Note: the PDK is modified. The flow below ran on IHP SG13G2 with a modified .lib file, in which the cells' delays, pin capacitances and power were randomly rescaled. The results are therefore not those of the original IHP SG13G2. The other PDK files (.lef, .gds, wire RC) are unchanged.

==> src/rtl/adder_serial_nbit.sv <==
// Multi-cycle adder: DIGIT bits per clock through a registered carry.
// Optional subtract mode under ADDER_SUB_EN (adds port sub).
module adder_serial_nbit #(
  parameter int WIDTH = 8,
  parameter int DIGIT = 2
) (
  input  logic             clock,
  input  logic             reset,
  input  logic             start,
  input  logic [WIDTH-1:0] A,
  input  logic [WIDTH-1:0] B,
  input  logic             C0,
`ifdef ADDER_SUB_EN
  input  logic             sub,
`endif
  output logic [WIDTH-1:0] Sum,
  output logic             C4,
  output logic             V,
  output logic             busy,
  output logic             done
);

  localparam int N  = WIDTH / DIGIT;
  localparam int CW = (N > 1) ? $clog2(N) : 1;
  localparam logic [CW-1:0] LAST = CW'(N - 1);

  generate
    if (WIDTH < 2 || DIGIT < 1 || (WIDTH % DIGIT) != 0) begin : g_bad
      $error("adder_serial_nbit: bad WIDTH/DIGIT");
    end
  endgenerate

  typedef enum logic [1:0] {
    IDLE,
    RUN,
    DONE
  } state_t;

  state_t           state;
  logic [WIDTH-1:0] areg;
  logic [WIDTH-1:0] breg;
  logic             carry;
  logic [CW-1:0]    cnt;

  logic [WIDTH-1:0] bload;
  logic             cload;

`ifdef ADDER_SUB_EN
  // two's complement subtract: A + ~B + 1
  assign bload = sub ? ~B : B;
  assign cload = sub ? 1'b1 : C0;
`else
  assign bload = B;
  assign cload = C0;
`endif

  logic [DIGIT-1:0] dsum;
  logic             dcout;
  logic             dcmsb;
  logic             cc;

  // dcmsb is the carry into the top bit of this digit
  always_comb begin
    cc    = carry;
    dsum  = '0;
    dcmsb = carry;
    for (int i = 0; i < DIGIT; i++) begin
      dcmsb   = cc;
      dsum[i] = areg[i] ^ breg[i] ^ cc;
      cc      = (areg[i] & breg[i])
              | (cc & (areg[i] ^ breg[i]));
    end
    dcout = cc;
  end

  logic [WIDTH-1:0] sum_nxt;

  assign sum_nxt = (Sum >> DIGIT)
                 | (WIDTH'(dsum) << (WIDTH - DIGIT));

  always_ff @(posedge clock) begin
    if (reset) begin
      state <= IDLE;
      areg  <= '0;
      breg  <= '0;
      carry <= 1'b0;
      cnt   <= '0;
      Sum   <= '0;
      C4    <= 1'b0;
      V     <= 1'b0;
      busy  <= 1'b0;
      done  <= 1'b0;
    end else begin
      unique case (state)
        IDLE: begin
          done <= 1'b0;
          if (start) begin
            areg  <= A;
            breg  <= bload;
            carry <= cload;
            cnt   <= '0;
            busy  <= 1'b1;
            state <= RUN;
          end
        end
        RUN: begin
          Sum   <= sum_nxt;
          areg  <= areg >> DIGIT;
          breg  <= breg >> DIGIT;
          carry <= dcout;
          cnt   <= cnt + CW'(1);
          if (cnt == LAST) begin
            C4    <= dcout;
            V     <= dcmsb ^ dcout;
            busy  <= 1'b0;
            done  <= 1'b1;
            state <= DONE;
          end
        end
        DONE: begin
          done  <= 1'b0;
          state <= IDLE;
        end
        default: begin
          busy  <= 1'b0;
          done  <= 1'b0;
          state <= IDLE;
        end
      endcase
    end
  end

endmodule

==> config.mk <==
export PLATFORM = ihp-sg13g2
export DESIGN_NAME = adder_serial_nbit
export DESIGN_NICKNAME = d
export VERILOG_FILES = /design/src/rtl/adder_serial_nbit.sv
export SDC_FILE = /design/constraint.sdc
export NUM_CORES = 1
export LEC_CHECK = 0
export BUFFER_PORTS_ARGS = -buffer_cell sg13g2_buf_4
export CAP_MARGIN = 15
export CORE_MARGIN = 24
export CORE_UTILIZATION = 55
export DETAILED_ROUTE_END_ITERATION = 8
export LIB_FILES = /design/modified/sg13g2_stdcell_typ_1p20V_25C.lib
export PLACE_DENSITY = 0.87
export RECOVER_POWER = 100
export SYNTH_ARGS = -nofsm -noshare
export SYNTH_HDL_FRONTEND = slang
export SYNTH_SLANG_ARGS = --single-unit
==> constraint.sdc <==
create_clock -name clock -period 1.8 [get_ports clock]
set_input_delay 0.09 -clock clock [delete_from_list [all_inputs] [get_ports clock]]
set_output_delay 0.09 -clock clock [all_outputs]
set_load 0.02 [all_outputs]
==> ihp-sg13g2_excerpts/config.mk <==
# Some lines of ihp-sg13g2/config.mk
# A value set with ?= is a default, which the design's own settings replace.
export DONT_USE_CELLS += \
sg13g2_lgcp_1 \
sg13g2_sighold \
sg13g2_slgcp_1 \
sg13g2_dfrbp_2
export CORE_MARGIN ?= 17.5
export PLACE_DENSITY ?= 0.65
export MIN_ROUTING_LAYER    ?= Metal2
export MAX_ROUTING_LAYER    ?= Metal5
==> ihp-sg13g2_excerpts/tech.lef <==
# Some lines of ihp-sg13g2/lef/sg13g2_tech.lef
LAYER Metal1
  TYPE ROUTING ;
  DIRECTION HORIZONTAL ;
  PITCH 0.42 ;
  WIDTH 0.16 ;
END Metal1
LAYER Metal2
  TYPE ROUTING ;
  DIRECTION VERTICAL ;
  PITCH 0.48 ;
  WIDTH 0.20 ;
END Metal2
LAYER Metal3
  TYPE ROUTING ;
  DIRECTION HORIZONTAL ;
  PITCH 0.42 ;
  WIDTH 0.20 ;
END Metal3
LAYER Metal4
  TYPE ROUTING ;
  DIRECTION VERTICAL ;
  PITCH 0.48 ;
  WIDTH 0.20 ;
END Metal4
LAYER Metal5
  TYPE ROUTING ;
  DIRECTION HORIZONTAL ;
  PITCH 0.42 ;
  WIDTH 0.20 ;
END Metal5
# Some lines of ihp-sg13g2/lef/sg13g2_stdcell.lef
SITE CoreSite
  CLASS CORE ;
  SIZE 0.48 BY 3.78 ;
END CoreSite
==> ihp-sg13g2_excerpts/setRC.tcl <==
# Some lines of ihp-sg13g2/setRC.tcl
# Resistance in kohm and capacitance in pF, per um of wire. Final timing uses extracted values instead.
set_layer_rc -layer Metal2 -resistance 2.53519E-03 -capacitance 1.69121E-04
set_layer_rc -layer Metal3 -resistance 1.54329E-03 -capacitance 1.82832E-04
set_layer_rc -layer Metal4 -resistance 6.31424E-04 -capacitance 1.66454E-04
set_layer_rc -layer Metal5 -resistance 6.84051E-04 -capacitance 8.57431E-05
set_wire_rc -signal -resistance 2.07259E-03 -capacitance 1.73072E-04
set_wire_rc -clock -resistance 2.48603E-03 -capacitance 1.44812E-04
==> ihp-sg13g2_excerpts/modified/cells.lib <==
/* modified .lib: these are not the original PDK's values */
/* An excerpt, not the whole library; the values are the modified ones that the flow read. It holds,
   for a selection of cell families, the type with the most instances after synthesis of run 1. It
   also covers part of the worst setup path after layout of run 1. Delay tables are given for some
   arcs of that path, cut to the rows and columns near its slews and loads. Of an arc's conditions,
   only those that set its delay on the path are kept. The other tables are samples, cut to their
   first index points. Everything else is left out. */
/* /design/modified/sg13g2_stdcell_typ_1p20V_25C.lib (modified) */
library (sg13g2_stdcell_typ_1p20V_25C) {
  delay_model : table_lookup;
  capacitive_load_unit (1,pf);
  leakage_power_unit : "1pW";
  time_unit : "1ns";
  voltage_unit : "1V";
  nom_voltage : 1.2;
  power_lut_template (POWER_7x7ds1) {
    variable_1 : input_transition_time;
    variable_2 : total_output_net_capacitance;
  }
  lu_table_template (TIMING_DELAY_7x7ds1) {
    variable_1 : input_net_transition;
    variable_2 : total_output_net_capacitance;
  }
  power_lut_template (passive_POWER_7x1ds1) {
    variable_1 : input_transition_time;
  }
  cell (sg13g2_a21o_1) {
    area : 12.7008;
    pin (X) {
      direction : "output";
      function : "((A1*A2)+B1)";
      max_capacitance : 0.3;
      timing () {
        related_pin : "A1";
        timing_sense : positive_unate;
        timing_type : combinational;
        when : "!B1";
        cell_rise (TIMING_DELAY_7x7ds1) {
          index_1 ("0.0186, 0.0966, 0.174");
          index_2 ("0.001, 0.0234, 0.039");
          values ( \
            "0.152653, 0.286259, 0.369444", \
            "0.220455, 0.354298, 0.437442", \
            "0.268507, 0.404471, 0.48768" \
          );
        }
      }
    }
    pin (A1) {
      direction : "input";
      capacitance : 0.00339697;
    }
    pin (A2) {
      direction : "input";
      capacitance : 0.00350918;
    }
    pin (B1) {
      direction : "input";
      capacitance : 0.00328954;
    }
  }
  cell (sg13g2_a21oi_1) {
    area : 9.072;
    cell_leakage_power : 280.469;
    pin (Y) {
      direction : "output";
      function : "!((A1*A2)+B1)";
      max_capacitance : 0.3;
    }
    pin (A1) {
      direction : "input";
      capacitance : 0.0037674;
    }
    pin (A2) {
      direction : "input";
      capacitance : 0.00381186;
    }
    pin (B1) {
      direction : "input";
      capacitance : 0.00359786;
    }
  }
  cell (sg13g2_and2_1) {
    area : 9.072;
    cell_leakage_power : 194.03;
    pin (X) {
      direction : "output";
      function : "(A*B)";
      max_capacitance : 0.3;
      timing () {
        related_pin : "A";
        timing_sense : positive_unate;
        timing_type : combinational;
        cell_rise (TIMING_DELAY_7x7ds1) {
          index_1 ("0.0186, 0.0966");
          index_2 ("0.001, 0.0234");
          values ( \
            "0.0994462, 0.202623", \
            "0.147731, 0.252368" \
          );
        }
      }
    }
    pin (A) {
      direction : "input";
      capacitance : 0.00239001;
    }
    pin (B) {
      direction : "input";
      capacitance : 0.00238395;
    }
  }
  cell (sg13g2_buf_1) {
    area : 7.2576;
    cell_leakage_power : 180.92;
    pin (X) {
      direction : "output";
      function : "A";
      max_capacitance : 0.3;
      timing () {
        related_pin : "A";
        timing_sense : positive_unate;
        timing_type : combinational;
        cell_rise (TIMING_DELAY_7x7ds1) {
          index_1 ("0.0186, 0.0966");
          index_2 ("0.001, 0.0234, 0.039");
          values ( \
            "0.054174, 0.125693, 0.173191", \
            "0.090442, 0.162659, 0.210234" \
          );
        }
      }
    }
    pin (A) {
      direction : "input";
      capacitance : 0.00205968;
    }
  }
  cell (sg13g2_buf_2) {
    area : 9.072;
    pin (X) {
      direction : "output";
      function : "A";
      max_capacitance : 0.6;
      timing () {
        related_pin : "A";
        timing_sense : positive_unate;
        timing_type : combinational;
        cell_rise (TIMING_DELAY_7x7ds1) {
          index_1 ("0.0966, 0.174");
          index_2 ("0.001, 0.0468");
          values ( \
            "0.101924, 0.179548", \
            "0.128329, 0.207568" \
          );
        }
      }
    }
    pin (A) {
      direction : "input";
      capacitance : 0.00238353;
    }
  }
  cell (sg13g2_dfrbpq_1) {
    area : 48.9888;
    cell_leakage_power : 1296.71;
    pin (Q) {
      direction : "output";
      function : "IQ";
      max_capacitance : 0.3;
      timing () {
        related_pin : "CLK";
        timing_sense : non_unate;
        timing_type : rising_edge;
        cell_fall (TIMING_DELAY_7x7ds1) {
          index_1 ("0.0186, 0.0966");
          index_2 ("0.0234, 0.039, 0.0648");
          values ( \
            "0.328315, 0.382658, 0.472349", \
            "0.387559, 0.442117, 0.531761" \
          );
        }
      }
    }
    pin (CLK) {
      direction : "input";
      capacitance : 0.00293586;
      internal_power () {
        rise_power (passive_POWER_7x1ds1) {
          index_1 ("0.0186, 0.0966, 0.174");
          values ( \
            "0.0142504, 0.013752, 0.0137861" \
          );
        }
      }
    }
    pin (D) {
      direction : "input";
      capacitance : 0.0015048;
    }
    pin (RESET_B) {
      direction : "input";
      capacitance : 0.00539186;
    }
    ff (IQ,IQN) {
      clear : "RESET_B'";
      clocked_on : "CLK";
      next_state : "D";
    }
  }
  cell (sg13g2_inv_1) {
    area : 5.4432;
    cell_leakage_power : 111.516;
    pin (Y) {
      direction : "output";
      function : "!(A)";
      max_capacitance : 0.3;
      timing () {
        related_pin : "A";
        timing_sense : negative_unate;
        timing_type : combinational;
        cell_rise (TIMING_DELAY_7x7ds1) {
          index_1 ("0.0186, 0.0966, 0.174");
          index_2 ("0.001, 0.0234");
          values ( \
            "0.0234438, 0.0967825", \
            "0.0454101, 0.145212", \
            "0.0563836, 0.183574" \
          );
        }
      }
    }
    pin (A) {
      direction : "input";
      capacitance : 0.00266673;
    }
  }
  cell (sg13g2_mux2_1) {
    area : 18.144;
    cell_leakage_power : 408.923;
    pin (X) {
      direction : "output";
      function : "(!S*A0)+(S*A1)";
      max_capacitance : 0.3;
      timing () {
        related_pin : "A0";
        timing_sense : positive_unate;
        timing_type : combinational;
        cell_rise (TIMING_DELAY_7x7ds1) {
          index_1 ("0.0186, 0.0966, 0.174");
          index_2 ("0.001, 0.0234, 0.039");
          values ( \
            "0.0878716, 0.166418, 0.21579", \
            "0.127371, 0.206288, 0.255768", \
            "0.154251, 0.234161, 0.283799" \
          );
        }
      }
      internal_power () {
        related_pin : "S";
        rise_power (POWER_7x7ds1) {
          index_1 ("0.0186, 0.0966");
          index_2 ("0.001, 0.0234, 0.039");
          values ( \
            "0.0107106, 0.0111597, 0.0111921", \
            "0.0106028, 0.0110291, 0.0110981" \
          );
        }
      }
    }
    pin (A0) {
      direction : "input";
      capacitance : 0.0035313;
    }
    pin (A1) {
      direction : "input";
      capacitance : 0.00366345;
    }
    pin (S) {
      direction : "input";
      capacitance : 0.00641389;
    }
  }
  cell (sg13g2_nand2_1) {
    area : 7.2576;
    cell_leakage_power : 166.553;
    pin (Y) {
      direction : "output";
      function : "!(A*B)";
      max_capacitance : 0.3;
      timing () {
        related_pin : "A";
        timing_sense : negative_unate;
        timing_type : combinational;
        cell_rise (TIMING_DELAY_7x7ds1) {
          index_1 ("0.0186, 0.0966, 0.174");
          index_2 ("0.001, 0.0234, 0.039");
          values ( \
            "0.0236267, 0.0903347, 0.1353", \
            "0.0454538, 0.134694, 0.181263", \
            "0.0563465, 0.16984, 0.221971" \
          );
        }
      }
    }
    pin (A) {
      direction : "input";
      capacitance : 0.00268391;
    }
    pin (B) {
      direction : "input";
      capacitance : 0.00276965;
    }
  }
  cell (sg13g2_nor2_1) {
    area : 7.2576;
    cell_leakage_power : 103.654;
    pin (Y) {
      direction : "output";
      function : "!(A+B)";
      max_capacitance : 0.3;
      timing () {
        related_pin : "A";
        timing_sense : negative_unate;
        timing_type : combinational;
        cell_fall (TIMING_DELAY_7x7ds1) {
          index_1 ("0.0966, 0.174");
          index_2 ("0.001, 0.0234");
          values ( \
            "0.0642959, 0.154059", \
            "0.0831411, 0.198306" \
          );
        }
      }
      internal_power () {
        related_pin : "B";
        rise_power (POWER_7x7ds1) {
          index_1 ("0.0186, 0.0966");
          index_2 ("0.001, 0.0234");
          values ( \
            "0.0025335, 0.00300736", \
            "0.00243888, 0.00272008" \
          );
        }
      }
    }
    pin (A) {
      direction : "input";
      capacitance : 0.00334475;
    }
    pin (B) {
      direction : "input";
      capacitance : 0.00321097;
    }
  }
  cell (sg13g2_nor3_1) {
    area : 9.072;
    pin (Y) {
      direction : "output";
      function : "!(A+B+C)";
      max_capacitance : 0.3;
      timing () {
        related_pin : "C";
        timing_sense : negative_unate;
        timing_type : combinational;
        cell_rise (TIMING_DELAY_7x7ds1) {
          index_1 ("0.0186, 0.0966");
          index_2 ("0.001, 0.0234, 0.039");
          values ( \
            "0.0687125, 0.319879, 0.490646", \
            "0.09991, 0.35665, 0.528088" \
          );
        }
      }
    }
    pin (A) {
      direction : "input";
      capacitance : 0.00331208;
    }
    pin (B) {
      direction : "input";
      capacitance : 0.00332449;
    }
    pin (C) {
      direction : "input";
      capacitance : 0.00318864;
    }
  }
  cell (sg13g2_o21ai_1) {
    area : 9.072;
    cell_leakage_power : 184.894;
    pin (Y) {
      direction : "output";
      function : "!((A1+A2)*B1)";
      max_capacitance : 0.3;
      timing () {
        related_pin : "A1";
        timing_sense : negative_unate;
        timing_type : combinational;
        cell_rise (TIMING_DELAY_7x7ds1) {
          index_1 ("0.0186, 0.0966");
          index_2 ("0.001, 0.0234, 0.039");
          values ( \
            "0.122988, 0.411474, 0.609011", \
            "0.175441, 0.471099, 0.669156" \
          );
        }
      }
    }
    pin (A1) {
      direction : "input";
      capacitance : 0.00360756;
    }
    pin (A2) {
      direction : "input";
      capacitance : 0.00357444;
    }
    pin (B1) {
      direction : "input";
      capacitance : 0.0034343;
    }
  }
  cell (sg13g2_or2_1) {
    area : 9.072;
    cell_leakage_power : 296.429;
    pin (X) {
      direction : "output";
      function : "(A+B)";
      max_capacitance : 0.3;
      timing () {
        related_pin : "A";
        timing_sense : positive_unate;
        timing_type : combinational;
        cell_rise (TIMING_DELAY_7x7ds1) {
          index_1 ("0.0186, 0.0966, 0.174");
          index_2 ("0.001, 0.0234, 0.039");
          values ( \
            "0.0597487, 0.129681, 0.17572", \
            "0.0991422, 0.16963, 0.215725", \
            "0.124547, 0.195956, 0.242008" \
          );
        }
      }
    }
    pin (A) {
      direction : "input";
      capacitance : 0.00316;
    }
    pin (B) {
      direction : "input";
      capacitance : 0.00294031;
    }
  }
  cell (sg13g2_tiehi) {
    area : 7.2576;
    cell_leakage_power : 87.6798;
    pin (L_HI) {
      direction : "output";
      function : "1";
    }
  }
  cell (sg13g2_xnor2_1) {
    area : 14.5152;
    cell_leakage_power : 520.028;
    pin (Y) {
      direction : "output";
      function : "!(A^B)";
      max_capacitance : 0.3;
      timing () {
        related_pin : "A";
        timing_sense : non_unate;
        timing_type : combinational;
        cell_rise (TIMING_DELAY_7x7ds1) {
          index_1 ("0.0186, 0.0966");
          index_2 ("0.001, 0.0234, 0.039");
          values ( \
            "0.0984569, 0.337411, 0.500188", \
            "0.148307, 0.395635, 0.559071" \
          );
        }
      }
    }
    pin (A) {
      direction : "input";
      capacitance : 0.0053407;
    }
    pin (B) {
      direction : "input";
      capacitance : 0.00483389;
    }
  }
}
Results with the modified .lib:
The excerpt's cells in the synthesized netlist of run 1
Instances and area: dfrbpq_1 (number 33, area 1616.6 µm²); nor2_1 (number 30, area 217.7 µm²); nand2_1 (number 21, area 152.4 µm²); a21oi_1 (number 16, area 145.2 µm²); nor3_1 (number 14, area 127.0 µm²); mux2_1 (number 13, area 235.9 µm²); o21ai_1 (number 8, area 72.6 µm²); buf_1 (number 8, area 58.1 µm²); and2_1 (number 4, area 36.3 µm²); xnor2_1 (number 3, area 43.5 µm²); a21o_1 (number 3, area 38.1 µm²); inv_1 (number 3, area 16.3 µm²); buf_2 (number 2, area 18.1 µm²); or2_1 (number 1, area 9.1 µm²); tiehi (number 1, area 7.3 µm²); types not in the excerpt (7) (number 20, area 230.2 µm²); total (number 180, area 3024.4 µm²).

Cell delays on the worst setup path of the routed design of run 1
Loads are pin plus wire capacitance. Wire resistance can move a delay away from a plain table lookup.

Kind: flip-flop to flip-flop. Clock arrival at the launching flip-flop: 0.2328 ns.

Arcs: dfrbpq_1 (timing arc CLK->Q, edge in and out rise->fall, wire delay to the input 0.0000 ns, slew at the input 0.0472 ns, fanout 7, load 0.0288 pF, arc delay 0.3689 ns, output arrival 0.6017 ns); inv_1 (timing arc A->Y, edge in and out fall->rise, wire delay to the input 0.0001 ns, slew at the input 0.1474 ns, fanout 5, load 0.0223 pF, arc delay 0.1642 ns, output arrival 0.7661 ns); a21o_1 (timing arc A1->X, edge in and out rise->rise, wire delay to the input 0.0002 ns, slew at the input 0.1436 ns, fanout 2, load 0.0088 pF, arc delay 0.2965 ns, output arrival 1.0627 ns); buf_1 (timing arc A->X, edge in and out rise->rise, wire delay to the input 0.0001 ns, slew at the input 0.0966 ns, fanout 8, load 0.0344 pF, arc delay 0.1959 ns, output arrival 1.2587 ns); buf_2 (timing arc A->X, edge in and out rise->rise, wire delay to the input 0.0003 ns, slew at the input 0.1588 ns, fanout 8, load 0.0404 pF, arc delay 0.1903 ns, output arrival 1.4494 ns); nor2_1 (timing arc A->Y, edge in and out rise->fall, wire delay to the input 0.0011 ns, slew at the input 0.1016 ns, fanout 1, load 0.0056 pF, arc delay 0.0842 ns, output arrival 1.5346 ns); nor3_1 (timing arc C->Y, edge in and out fall->rise, wire delay to the input 0.0001 ns, slew at the input 0.0532 ns, fanout 1, load 0.0033 pF, arc delay 0.1090 ns, output arrival 1.6438 ns).

Arrival: 1.6438 ns. Required time: 1.8102 ns. Slack: 0.1665 ns.

Results with the modified .lib:
==> metrics.md, run 1 <==
| Metric | Value |
|---|---|
| Buf/Inv on CP | `3` |
| Pin count of the biggest net entering global routing | `9` |
| RSZ-0062 raised after global routing | `false` |
| Crit path arrival time | `1640 ps` |
| Antenna violations before repair | `0` |
| Post-synthesis sequential area ratio | `53.45%` |
| Maximum vdd drop | `0.004157 V` |
| Number of max-cap violations | `0` |
| Ratio of cells with drive above 1 in the final layout | `13.74%` |
| Via density | `5.347` |
| Final Non-Filler Cells | `262` |
| Final worst path period need | `1634 ps` |
| Metal4 Usage GRT | `0%` |
| Drt pass-1 iters | `4` |
| CTS root buffer | `buf_4` |
| FP Rows | `18` |
| Reg-to-reg setup timing slack | `170 ps` |
| TAP cells | `0` |
| Yosys warns | `1` |
| Post-DP HPWL | `4433 um` |
| Final number of setup-violating endpoints | `0` |
| FILL cells | `227` |
| Worst min-delay path category | `input pin to flop` |
| Layout Area Growth over Synthesis | `26.93%` |
| Hold Crit Start | `reset` |
| Hold Path Depth | `2` |
| Clk Latency, worst-skew pair | `230 ps` |
| Final Routed Wirelength | `5452 um` |
| Syn Std Cell Area | `0.003025 sq mm` |
| Final hold slack | `55.99 ps` |
| Main flop type after synthesis | `dfrbpq_1` |
| Wire per inst | `20.81 um` |
| Synth cell types | `22` |
| Clock-pin slew on the worst setup and hold paths | `50 ps` |
| Max-fanout violation count | `0` |
| DRT iter0 DRCs | `107` |
| Post-Synthesis Cells | `180` |
| Leakage | `166.2 nW` |
| Util after Layout | `76.33%` |
| CP Max Fanout | `8` |
| Htree depth | `3` |
| Die ar. | `0.01492 sq mm` |
| Critical path's top delay family | `buffers and inverters` |
| Setup TNS | `0 ps` |
| Final hold violations | `0` |
| Worst path slowest cell | `dfrbpq_1` |
| Critical Path Source Type | `flop` |
| GRT Overall Usage | `5.414%` |
| Hold endpoint | `Sum[6]$_SDFFE_PP0P_` |
| CTS tree | `done` |
| Global route total overflow | `0` |
| Effective utilization at floorplan | `60.14%` |
| Worst r2r src | `state[0]$_SDFFE_PP0P_` |
| Core Footprint | `0.005030 sq mm` |
| # hold bufs at CTS | `0` |
| WP depth | `6` |
| Die height | `122.2 um` |
| Routing usage on Metal3 | `8.302%` |
| Clock buffer depth | `2` |
| Slew Limit Fails | `0` |
| Global routing's busiest layer | `Metal2` |
| Seq cells post-synth | `33` |
| IO Count | `32` |
| Headroom to the max-slew limit | `87.70%` |
| Worst Setup End Kind | `flop` |
| Actual slew at the worst max-slew pin | `308.5 ps` |
| Die X | `122.2 um` |
| Total CTS buffers | `9` |
| Max frequency | `0.6122 GHz` |
| Worst reg2reg path endpoint | `areg[3]$_SDFFE_PP0P_` |
| Final period util | `90.75%` |
| Outcome | `complete, no violations` |
| Total number of vias | `1401` |
| Worst Setup Path Type | `flop to flop` |
| PD cells | `517.7 mW/mm^2` |
| GPL Wtd Cong | `0.4813` |
| Crit path cell chain | `inv_1, a21o_1, buf_1, buf_2, nor2_1, nor3_1` |
| CP peak stage delay | `370 ps` |
| Post-DRT Antenna Nets | `0` |
| CTS Sinks | `33` |
| # placed instances | `246` |
| Global-route wire length before repair | `8604 um` |
| Final nets | `277` |
| Syn Area/Cell | `16.80 sq um` |
| Req. time, crit path | `1810 ps` |
| Antenna diodes | `0` |
| PortBufs | `31` |
| DRC | `0` |
| GR Util Metal2 | `14.03%` |
| Layout Skew | `6.478 ps` |
| Reg2Reg Depth | `6` |
| Vias in the first global route | `1421` |
==> cells in the mapped netlist (2+ instances only) <==
cell / number / area share [%]
inv_1: 3 / 0.54
a22oi_1: 5 / 1.8
xnor2_1: 3 / 1.4
dfrbpq_1: 33 / 53
buf_8: 2 / 1.6
and3_1: 2 / 0.84
nand3_1: 5 / 1.5
nor3_1: 14 / 4.2
nor2b_1: 4 / 1.2
buf_1: 8 / 1.9
nand2_1: 21 / 5.0
a21oi_1: 16 / 4.8
a21o_1: 3 / 1.3
nor2_1: 30 / 7.2
buf_2: 2 / 0.60
and2_1: 4 / 1.2
o21ai_1: 8 / 2.4
mux2_1: 13 / 7.8
==> timing repair <==
action | CTS | global route
setup buffers | 0 | 0
setup endpoints to repair | 0 | 7
gates resized for setup | 0 | 1
==> cell families (layout without fill, tap and decap cells) <==
family | count (synthesis) | in the layout | synth area share [%]
simple gates | 83 | 83 | 22.20
mux | 13 | 13 | 7.799
compound gates | 32 | 32 | 10.25
xor+xnor | 3 | 3 | 1.440
buf+inv | 15 | 65 | 4.619
flops | 33 | 33 | 53.45
other cells | 1 | 33 | 0.2400
==> power breakdown <==
part	switching [mW]	total, mW	internal [mW]
Sequential	0.0210	1.36	1.34
Combinational	0.0831	0.158	0.0752
Clock	0.180	0.473	0.293
Total	0.284	1.99	1.70
==> layout by cell type, fill, tap and decap left out, types with 8 or more instances in the layout <==
cell	instances
a21oi_1	16
nor2_1	30
tiehi	33
o21ai_1	8
dfrbpq_1	33
buf_1	26
buf_4	35
nor3_1	14
mux2_1	13
nand2_1	21
==> worst register-to-register path, delay by kind of cell, from the launching register on <==
kind | cells | stage delay (ps)
buf+inv | 3 | 550
flops | 1 | 370
compound gates | 1 | 300
simple gates | 2 | 200
==> flip-flops by register name, indices dropped and copies added, names as in the netlist <==
signal / count
V: 1
C4: 1
carry: 1
breg: 8
Sum: 8
busy: 1
state: 2
areg: 8
done: 1
cnt: 2
==> metrics by stage <==
| stage | instance area [sq um] | setup WS (ps) | power (mW) |
|---|---|---|---|
| after floorplan | 3257 | 386.1 | 1.477 |
| after global placement | 3692 | 253.8 | 1.528 |
| after detailed placement | 3692 | 168.5 | 1.533 |
| after CTS | 3925 | 136.9 | 2.002 |
| after global routing | 3839 | 3.249 | 2.050 |
| final | 3839 | 166.5 | 1.988 |
==> worst max-delay path by stage <==
| stage | start | to | slack [ps] |
|---|---|---|---|
| 3_3_place_gp | state[0]$_SDFFE_PP0P_ | areg[1]$_SDFFE_PP0P_ | 250 |
| 2_1_floorplan | state[0]$_SDFFE_PP0P_ | cnt[1]$_SDFFE_PP0P_ | 390 |
| 6_report | state[0]$_SDFFE_PP0P_ | areg[3]$_SDFFE_PP0P_ | 170 |
| 5_1_grt | state[0]$_SDFFE_PP0P_ | breg[0]$_SDFFE_PP0P_ | 3 |
| 4_1_cts | state[0]$_SDFFE_PP0P_ | areg[3]$_SDFFE_PP0P_ | 140 |
| 3_5_place_dp | state[0]$_SDFFE_PP0P_ | areg[3]$_SDFFE_PP0P_ | 170 |
==> layout make-up <==
cell class                      instances  area [sq um]  share of cell area (%)
Inverter                                3         16.33                  0.4253
Sequential cell                        33          1617                   42.11
Multi-Input combinational cell        131          1261                   32.85
Timing Repair Buffer                   46         473.6                   12.33
Tie cell                               33         239.5                   6.238
Clock buffer                           16         232.2                   6.049
==> routing by layer <==
metal	wire length [um]	vias up	part of all wire [%]
Metal3	2378	27	44
Metal4	130	2	2.4
Metal5	5	-	0.092
Metal1	-	760	-
Metal2	2937	612	54
Power figures use the tool's default switching activity.
==> run 2: changes to the inputs <==
CORE_UTILIZATION = 56   (was 55)
CTS_BUF_LIST = sg13g2_buf_4   (was default)
PLACE_DENSITY = 0.89   (was 0.87)
Results with the modified .lib:
==> run 2 against run 1 <==
  * Via count grew 0.29%
  * Critical path depth stayed put
  * Worst setup slack worse by 21 ps
  * First-iteration DRC count decreased by 17%
  * Clock power grew 1%
==> metrics.md, run 2 (synthesis gave the netlist of run 1 again) <==
| Metric | Value |
|---|---|
| Worst Setup End Kind | `flop (unchanged)` |
| DRT iter0 DRCs | `89 (was 107)` |
| Die X | `121.5 um (was 122.2 um)` |
| FP Rows | `18 (unchanged)` |
| Top sig layer | `Metal5 (unchanged)` |
| CTS Sinks | `33 (unchanged)` |
| Final number of setup-violating endpoints | `0 (unchanged)` |
| Htree depth | `3 (unchanged)` |
| Slew Limit Fails | `0 (unchanged)` |
| Final worst path period need | `1654 ps (was 1634 ps)` |
| GRT Overall Usage | `5.808% (was 5.414%)` |
| PD cells | `518.0 mW/mm^2 (was 517.7 mW/mm^2)` |
| Buf/Inv on CP | `3 (unchanged)` |
| Headroom to the max-slew limit | `86.17% (was 87.70%)` |
| Max frequency | `0.6044 GHz (was 0.6122 GHz)` |
| Crit path cell chain | `inv_1, a21o_1, buf_2, buf_8, nor2_1, nor3_1 (was inv_1, a21o_1, buf_1, buf_2, nor2_1, nor3_1)` |
| Pin count of the biggest net entering global routing | `9 (unchanged)` |
| Final period util | `91.92% (was 90.75%)` |
| DRC | `0 (unchanged)` |
| Critical Path Source Type | `flop (unchanged)` |
| Drt pass-1 iters | `4 (unchanged)` |
| Final Routed Wirelength | `5697 um (was 5452 um)` |
| Die height | `121.5 um (was 122.2 um)` |
| CP Max Fanout | `8 (unchanged)` |
| IO Count | `32 (unchanged)` |
| Commonest non-fill, non-tap cells in the layout | `buf_4 (35), dfrbpq_1 (33), tiehi (33), nor2_1 (30) (was buf_4 (35), dfrbpq_1 (33), tiehi (33), nor2_1 (30), buf_1 (26))` |
| DR WL Metal4 | `168 um (was 130 um)` |
| Vias in the first global route | `1454 (was 1421)` |
| GPL Wtd Cong | `0.4967 (was 0.4813)` |
| Final nets | `275 (was 277)` |
| Via density | `5.404 (was 5.347)` |
| Layout Area Growth over Synthesis | `27.29% (was 26.93%)` |
| Die ar. | `0.01476 sq mm (was 0.01492 sq mm)` |
| Maximum vdd drop | `0.006966 V (was 0.004157 V)` |
| Core Footprint | `0.004997 sq mm (was 0.005030 sq mm)` |
| CP peak stage delay | `400 ps (was 370 ps)` |
| Post-DP HPWL | `4365 um (was 4433 um)` |
| Wire per inst | `21.91 um (was 20.81 um)` |
| Global route total overflow | `0 (unchanged)` |
| Global-route wire length before repair | `9259 um (was 8604 um)` |
| Ratio of cells with drive above 1 in the final layout | `15.38% (was 13.74%)` |
| # hold bufs at CTS | `0 (unchanged)` |
| CTS tree | `done (unchanged)` |
| Antenna diodes | `0 (unchanged)` |
| Worst min-delay path category | `input pin to flop (unchanged)` |
| Clock-pin slew on the worst setup and hold paths | `50 ps (about the same)` |
| Clock buffer depth | `2 (unchanged)` |
| Util after Layout | `77.05% (was 76.33%)` |
| TAP cells | `0 (unchanged)` |
| Leakage | `166.1 nW (was 166.2 nW)` |
| Clk Latency, worst-skew pair | `230 ps (about the same)` |
| Antenna violations before repair | `0 (unchanged)` |
| Final hold violations | `0 (unchanged)` |
| Layout Skew | `4.766 ps (was 6.478 ps)` |
| RSZ-0062 raised after global routing | `false (unchanged)` |
| PortBufs | `31 (unchanged)` |
| Largest regs | `Sum: 8 flops, areg: 8 flops, breg: 8 flops (unchanged)` |
| Worst path slowest cell | `a21o_1 (was dfrbpq_1)` |
| Req. time, crit path | `1800 ps (was 1810 ps)` |
| Outcome | `complete, no violations (unchanged)` |
| Setup TNS | `0 ps (unchanged)` |
| Total CTS buffers | `9 (unchanged)` |
| Worst Setup Path Type | `flop to flop (unchanged)` |
| Post-DRT Antenna Nets | `0 (unchanged)` |
| Crit path arrival time | `1660 ps (was 1640 ps)` |
| CTS root buffer | `buf_4 (unchanged)` |
| Critical path's top delay family | `buffers and inverters (unchanged)` |
| Post-layout total power | `1.994 mW (was 1.988 mW)` |
| Pre-CTS setup slack | `146.5 ps (was 168.5 ps)` |
| Effective utilization at floorplan | `60.53% (was 60.14%)` |
| Post-CTS Setup Bufs | `0 (unchanged)` |
| Actual slew at the worst max-slew pin | `346.9 ps (was 308.5 ps)` |
| Total number of vias | `1405 (was 1401)` |
| Number of max-cap violations | `0 (unchanged)` |
| Max-fanout violation count | `0 (unchanged)` |
| Setup WS post-layout | `145.5 ps (was 166.5 ps)` |
| Final hold slack | `59.49 ps (was 55.99 ps)` |
| Metal3 wire length | `2494 um (was 2378 um)` |
| Metal2 wire length | `3027 um (was 2937 um)` |
| Most common cell after layout, fill and taps aside | `buf_4 (unchanged)` |
## run 2: changes by cell type in the layout (fill, tap and decap cells not counted), sizes merged
cell / previous run / this run
buf: 62 / 60
## run 2: cell type report
class	count	area (sq um)
fill	207	1147
inverter	3	16.33
timing repair buffer	44	479.0
sequential	33	1617
tie	33	239.5
clock buffer	16	232.2
multi-input combinational	131	1266
## run 2: worst register-to-register path: stages, from the launching register on
cell	delay, ps
dfrbpq_1	370
inv_1	190
a21o_1	400
buf_2	180
buf_8	110
nor2_1	50
nor3_1	130
## run 2: through the flow
step                      area (sq um)  instances
after floorplan                   3257        212
after global placement            3701        244
after detailed placement          3701        244
after CTS                         3934        260
after global routing              3850        260
final                             3850        260
## run 2: report_power, final
| group | internal [mW] | total, mW | switching, mW |
|---|---|---|---|
| Sequential | 1.34 | 1.36 | 0.0210 |
| Combinational | 0.0774 | 0.159 | 0.0818 |
| Clock | 0.293 | 0.479 | 0.186 |
## run 2: layer usage
| metal | vias up | GRT usage [%] |
|---|---|---|
| Metal1 | 759 | - |
| Metal5 | - | 0 |
| Metal2 | 608 | 14.81 |
| Metal3 | 36 | 9.102 |
| Metal4 | 2 | 0 |
## run 2: what timing repair did
item | in CTS | in global routing
setup endpoints to repair | 0 | 2
endpoints found under the hold margin | 0 | 0
resized for setup | 0 | 1
## run 2: path summary, 6_finish.rpt
kind / slack [ps] / cells past startpoint / to / from
setup / recovery: 150 / 6 / breg[3]$_SDFFE_PP0P_ / state[0]$_SDFFE_PP0P_
hold / removal: 60 / 2 / Sum[5]$_SDFFE_PP0P_ / reset
setup reg to reg: 150 / 6 / breg[3]$_SDFFE_PP0P_ / state[0]$_SDFFE_PP0P_
hold reg to reg: 500 / 2 / areg[4]$_SDFFE_PP0P_ / areg[4]$_SDFFE_PP0P_
==> run 3: changes to the inputs <==
CTS_BUF_LIST = sg13g2_buf_8   (was sg13g2_buf_4)
GPL_TIMING_DRIVEN = 0   (was default)
Results with the modified .lib:
==> run 3 against run 2 <==
  * Die area unchanged
  * Maximum frequency decreased by 0.36%
  * Sequential share of layout area decreased by 1.0 points
  * Global-route usage about the same
  * First-iteration DRC count decreased by 16%
  * Worst setup slack got worse by 6.0 ps
  * Critical path type unchanged
==> metrics.md, run 3 (synthesis gave the netlist of run 1 again) <==
| Metric | Value |
|---|---|
| Global-route wire length before repair | `9216 um (was 9259 um)` |
| Antenna diodes | `0 (unchanged)` |
| Final worst path period need | `1660 ps (was 1654 ps)` |
| Clk Latency, worst-skew pair | `180 ps (was 230 ps)` |
| Post-DRT Antenna Nets | `0 (unchanged)` |
| Reg-to-reg setup timing slack | `140 ps (was 150 ps)` |
| Core Footprint | `0.004997 sq mm (unchanged)` |
| Maximum vdd drop | `0.002308 V (was 0.006966 V)` |
| Worst r2r src | `state[1]$_SDFFE_PP0P_ (was state[0]$_SDFFE_PP0P_)` |
| Reg2Reg Depth | `6 (unchanged)` |
| Worst Setup End Kind | `flop (unchanged)` |
| DRT iter0 DRCs | `75 (was 89)` |
| Hold Path Depth | `3 (was 2)` |
| Final hold slack | `209.8 ps (was 59.49 ps)` |
| Antenna violations before repair | `0 (unchanged)` |
| CP Max Fanout | `8 (unchanged)` |
| RSZ-0062 raised after global routing | `false (unchanged)` |
| Worst Setup Path Type | `flop to flop (unchanged)` |
| Total number of vias | `1478 (was 1405)` |
| Ratio of cells with drive above 1 in the final layout | `13.75% (was 15.38%)` |
| # hold bufs at CTS | `0 (unchanged)` |
| Die ar. | `0.01476 sq mm (unchanged)` |
| Commonest non-fill, non-tap cells in the layout | `dfrbpq_1 (33), tiehi (33), nor2_1 (30), buf_1 (27), nand2_1 (21) (was buf_4 (35), dfrbpq_1 (33), tiehi (33), nor2_1 (30))` |
| Layout Area Growth over Synthesis | `30.47% (was 27.29%)` |
| GRT Overall Usage | `5.801% (was 5.808%)` |
| Worst path slowest cell | `a21o_1 (unchanged)` |
| GPL Wtd Cong | `0.4858 (was 0.4967)` |
| Final Routed Wirelength | `5820 um (was 5697 um)` |
| FP Rows | `18 (unchanged)` |
| Worst min-delay path category | `input pin to flop (unchanged)` |
| Outcome | `complete, no violations (unchanged)` |
| Hold Crit Start | `A[6] (was reset)` |
| FILL cells | `207 (unchanged)` |
| PortBufs | `31 (unchanged)` |
| CTS Sinks | `33 (unchanged)` |
| Crit path cell chain | `buf_1, buf_2, nor2b_1, a21o_1, a22oi_1, a21oi_1 (was inv_1, a21o_1, buf_2, buf_8, nor2_1, nor3_1)` |
| Clock buffer depth | `2 (unchanged)` |
| Final nets | `284 (was 275)` |
| CTS root buffer | `buf_8 (was buf_4)` |
| Final hold violations | `0 (unchanged)` |
| Via density | `5.494 (was 5.404)` |
| Die height | `121.5 um (unchanged)` |
| Critical Path Source Type | `flop (unchanged)` |
| DRC | `0 (unchanged)` |
| Pin count of the biggest net entering global routing | `9 (unchanged)` |
| Final period util | `92.25% (was 91.92%)` |
| Max frequency | `0.6022 GHz (was 0.6044 GHz)` |
| PD cells | `528.9 mW/mm^2 (was 518.0 mW/mm^2)` |
| Clock-pin slew on the worst setup and hold paths | `30 ps (was 50 ps)` |
| Die X | `121.5 um (unchanged)` |
| Post-layout total power | `2.087 mW (was 1.994 mW)` |
| Worst reg2reg path endpoint | `carry$_SDFFE_PP0P_ (was breg[3]$_SDFFE_PP0P_)` |
| Max-fanout violation count | `0 (unchanged)` |
| Util after Layout | `78.98% (was 77.05%)` |
| Post-DP HPWL | `4442 um (was 4365 um)` |
| Critical path's top delay family | `compound AO/OA/AOI/OAI gates (was buffers and inverters)` |
| Drt pass-1 iters | `4 (unchanged)` |
| Req. time, crit path | `1750 ps (was 1800 ps)` |
| Largest regs | `Sum: 8 flops, areg: 8 flops, breg: 8 flops (unchanged)` |
| Slew Limit Fails | `0 (unchanged)` |
| Effective utilization at floorplan | `60.53% (unchanged)` |
| Total CTS buffers | `9 (unchanged)` |
| Htree depth | `3 (unchanged)` |
| Final number of setup-violating endpoints | `0 (unchanged)` |
| # placed instances | `252 (was 244)` |
| Final Non-Filler Cells | `269 (was 260)` |
| Headroom to the max-slew limit | `87.94% (was 86.17%)` |
| TAP cells | `0 (unchanged)` |
| Layout Skew | `3.317 ps (was 4.766 ps)` |
| Global route total overflow | `0 (unchanged)` |
| Actual slew at the worst max-slew pin | `302.4 ps (was 346.9 ps)` |
| Number of max-cap violations | `0 (unchanged)` |
| Leakage | `160.4 nW (was 166.1 nW)` |
| Wire per inst | `21.64 um (was 21.91 um)` |
| CTS tree | `done (unchanged)` |
| CP peak stage delay | `350 ps (was 400 ps)` |
| IO Count | `32 (unchanged)` |
| Vias in the first global route | `1496 (was 1454)` |
| Hold endpoint | `areg[6]$_SDFFE_PP0P_ (was Sum[5]$_SDFFE_PP0P_)` |
| Crit path arrival time | `1610 ps (was 1660 ps)` |
| Buf/Inv on CP | `2 (was 3)` |
run 3: worst min-delay path, stage by stage:
cell     delay, ps
buf_4           60
a22oi_1        110
nor2_1          70
run 3: final cells by class:
| class | instances | area [sq um] | share of cell area (%) |
|---|---|---|---|
| clock buffers | 9 | 212.3 | 5.379 |
| multi-input cells | 131 | 1266 | 32.09 |
| clock inverters | 7 | 38.10 | 0.9655 |
| flip-flops and latches | 33 | 1617 | 40.97 |
| tie cells | 33 | 239.5 | 6.069 |
| repair buffers | 41 | 448.2 | 11.36 |
| inverters | 3 | 18.14 | 0.4598 |
| plain buffers | 12 | 107.1 | 2.713 |
run 3: worst max path at each step:
stage | cells past startpoint | slack, ps | start | endpoint
after global routing | 6 | 30 | state[1]$_SDFFE_PP0P_ | breg[6]$_SDFFE_PP0P_
after floorplan | 5 | 390 | state[0]$_SDFFE_PP0P_ | cnt[1]$_SDFFE_PP0P_
after CTS | 8 | 30 | state[1]$_SDFFE_PP0P_ | breg[3]$_SDFFE_PP0P_
final | 6 | 140 | state[1]$_SDFFE_PP0P_ | carry$_SDFFE_PP0P_
after detailed placement | 9 | -3 | state[1]$_SDFFE_PP0P_ | areg[0]$_SDFFE_PP0P_
after global placement | 5 | 210 | state[0]$_SDFFE_PP0P_ | cnt[1]$_SDFFE_PP0P_
run 3: through the flow:
stage | area (sq um) | setup TNS, ps | setup slack, ps
2_1_floorplan | 3257 | 0 | 386.1
3_3_place_gp | 3707 | 0 | 212.8
3_5_place_dp | 3772 | -2.629 | -2.629
4_1_cts | 4026 | 0 | 29.18
5_1_grt | 3946 | 0 | 30.78
6_report | 3946 | 0 | 139.5
run 3: power breakdown:
part / switching [mW] / internal (mW) / total [mW]
clock: 0.214 / 0.344 / 0.558
combinational: 0.0878 / 0.0815 / 0.169
sequential: 0.0195 / 1.34 / 1.36
run 3: layer usage:
layer / routed length, um / up-vias / global-route usage (%)
Metal5: 1 / - / 0
Metal4: 243 / 2 / 0
Metal3: 2507 / 45 / 8.904
Metal2: 3068 / 657 / 15.04
Metal1: - / 774 / -
run 3: timing repair:
item                       CTS  global route
gates resized for setup      2             6
pin swaps                    0             1
setup buffers                0             1
setup endpoints to repair    8            16
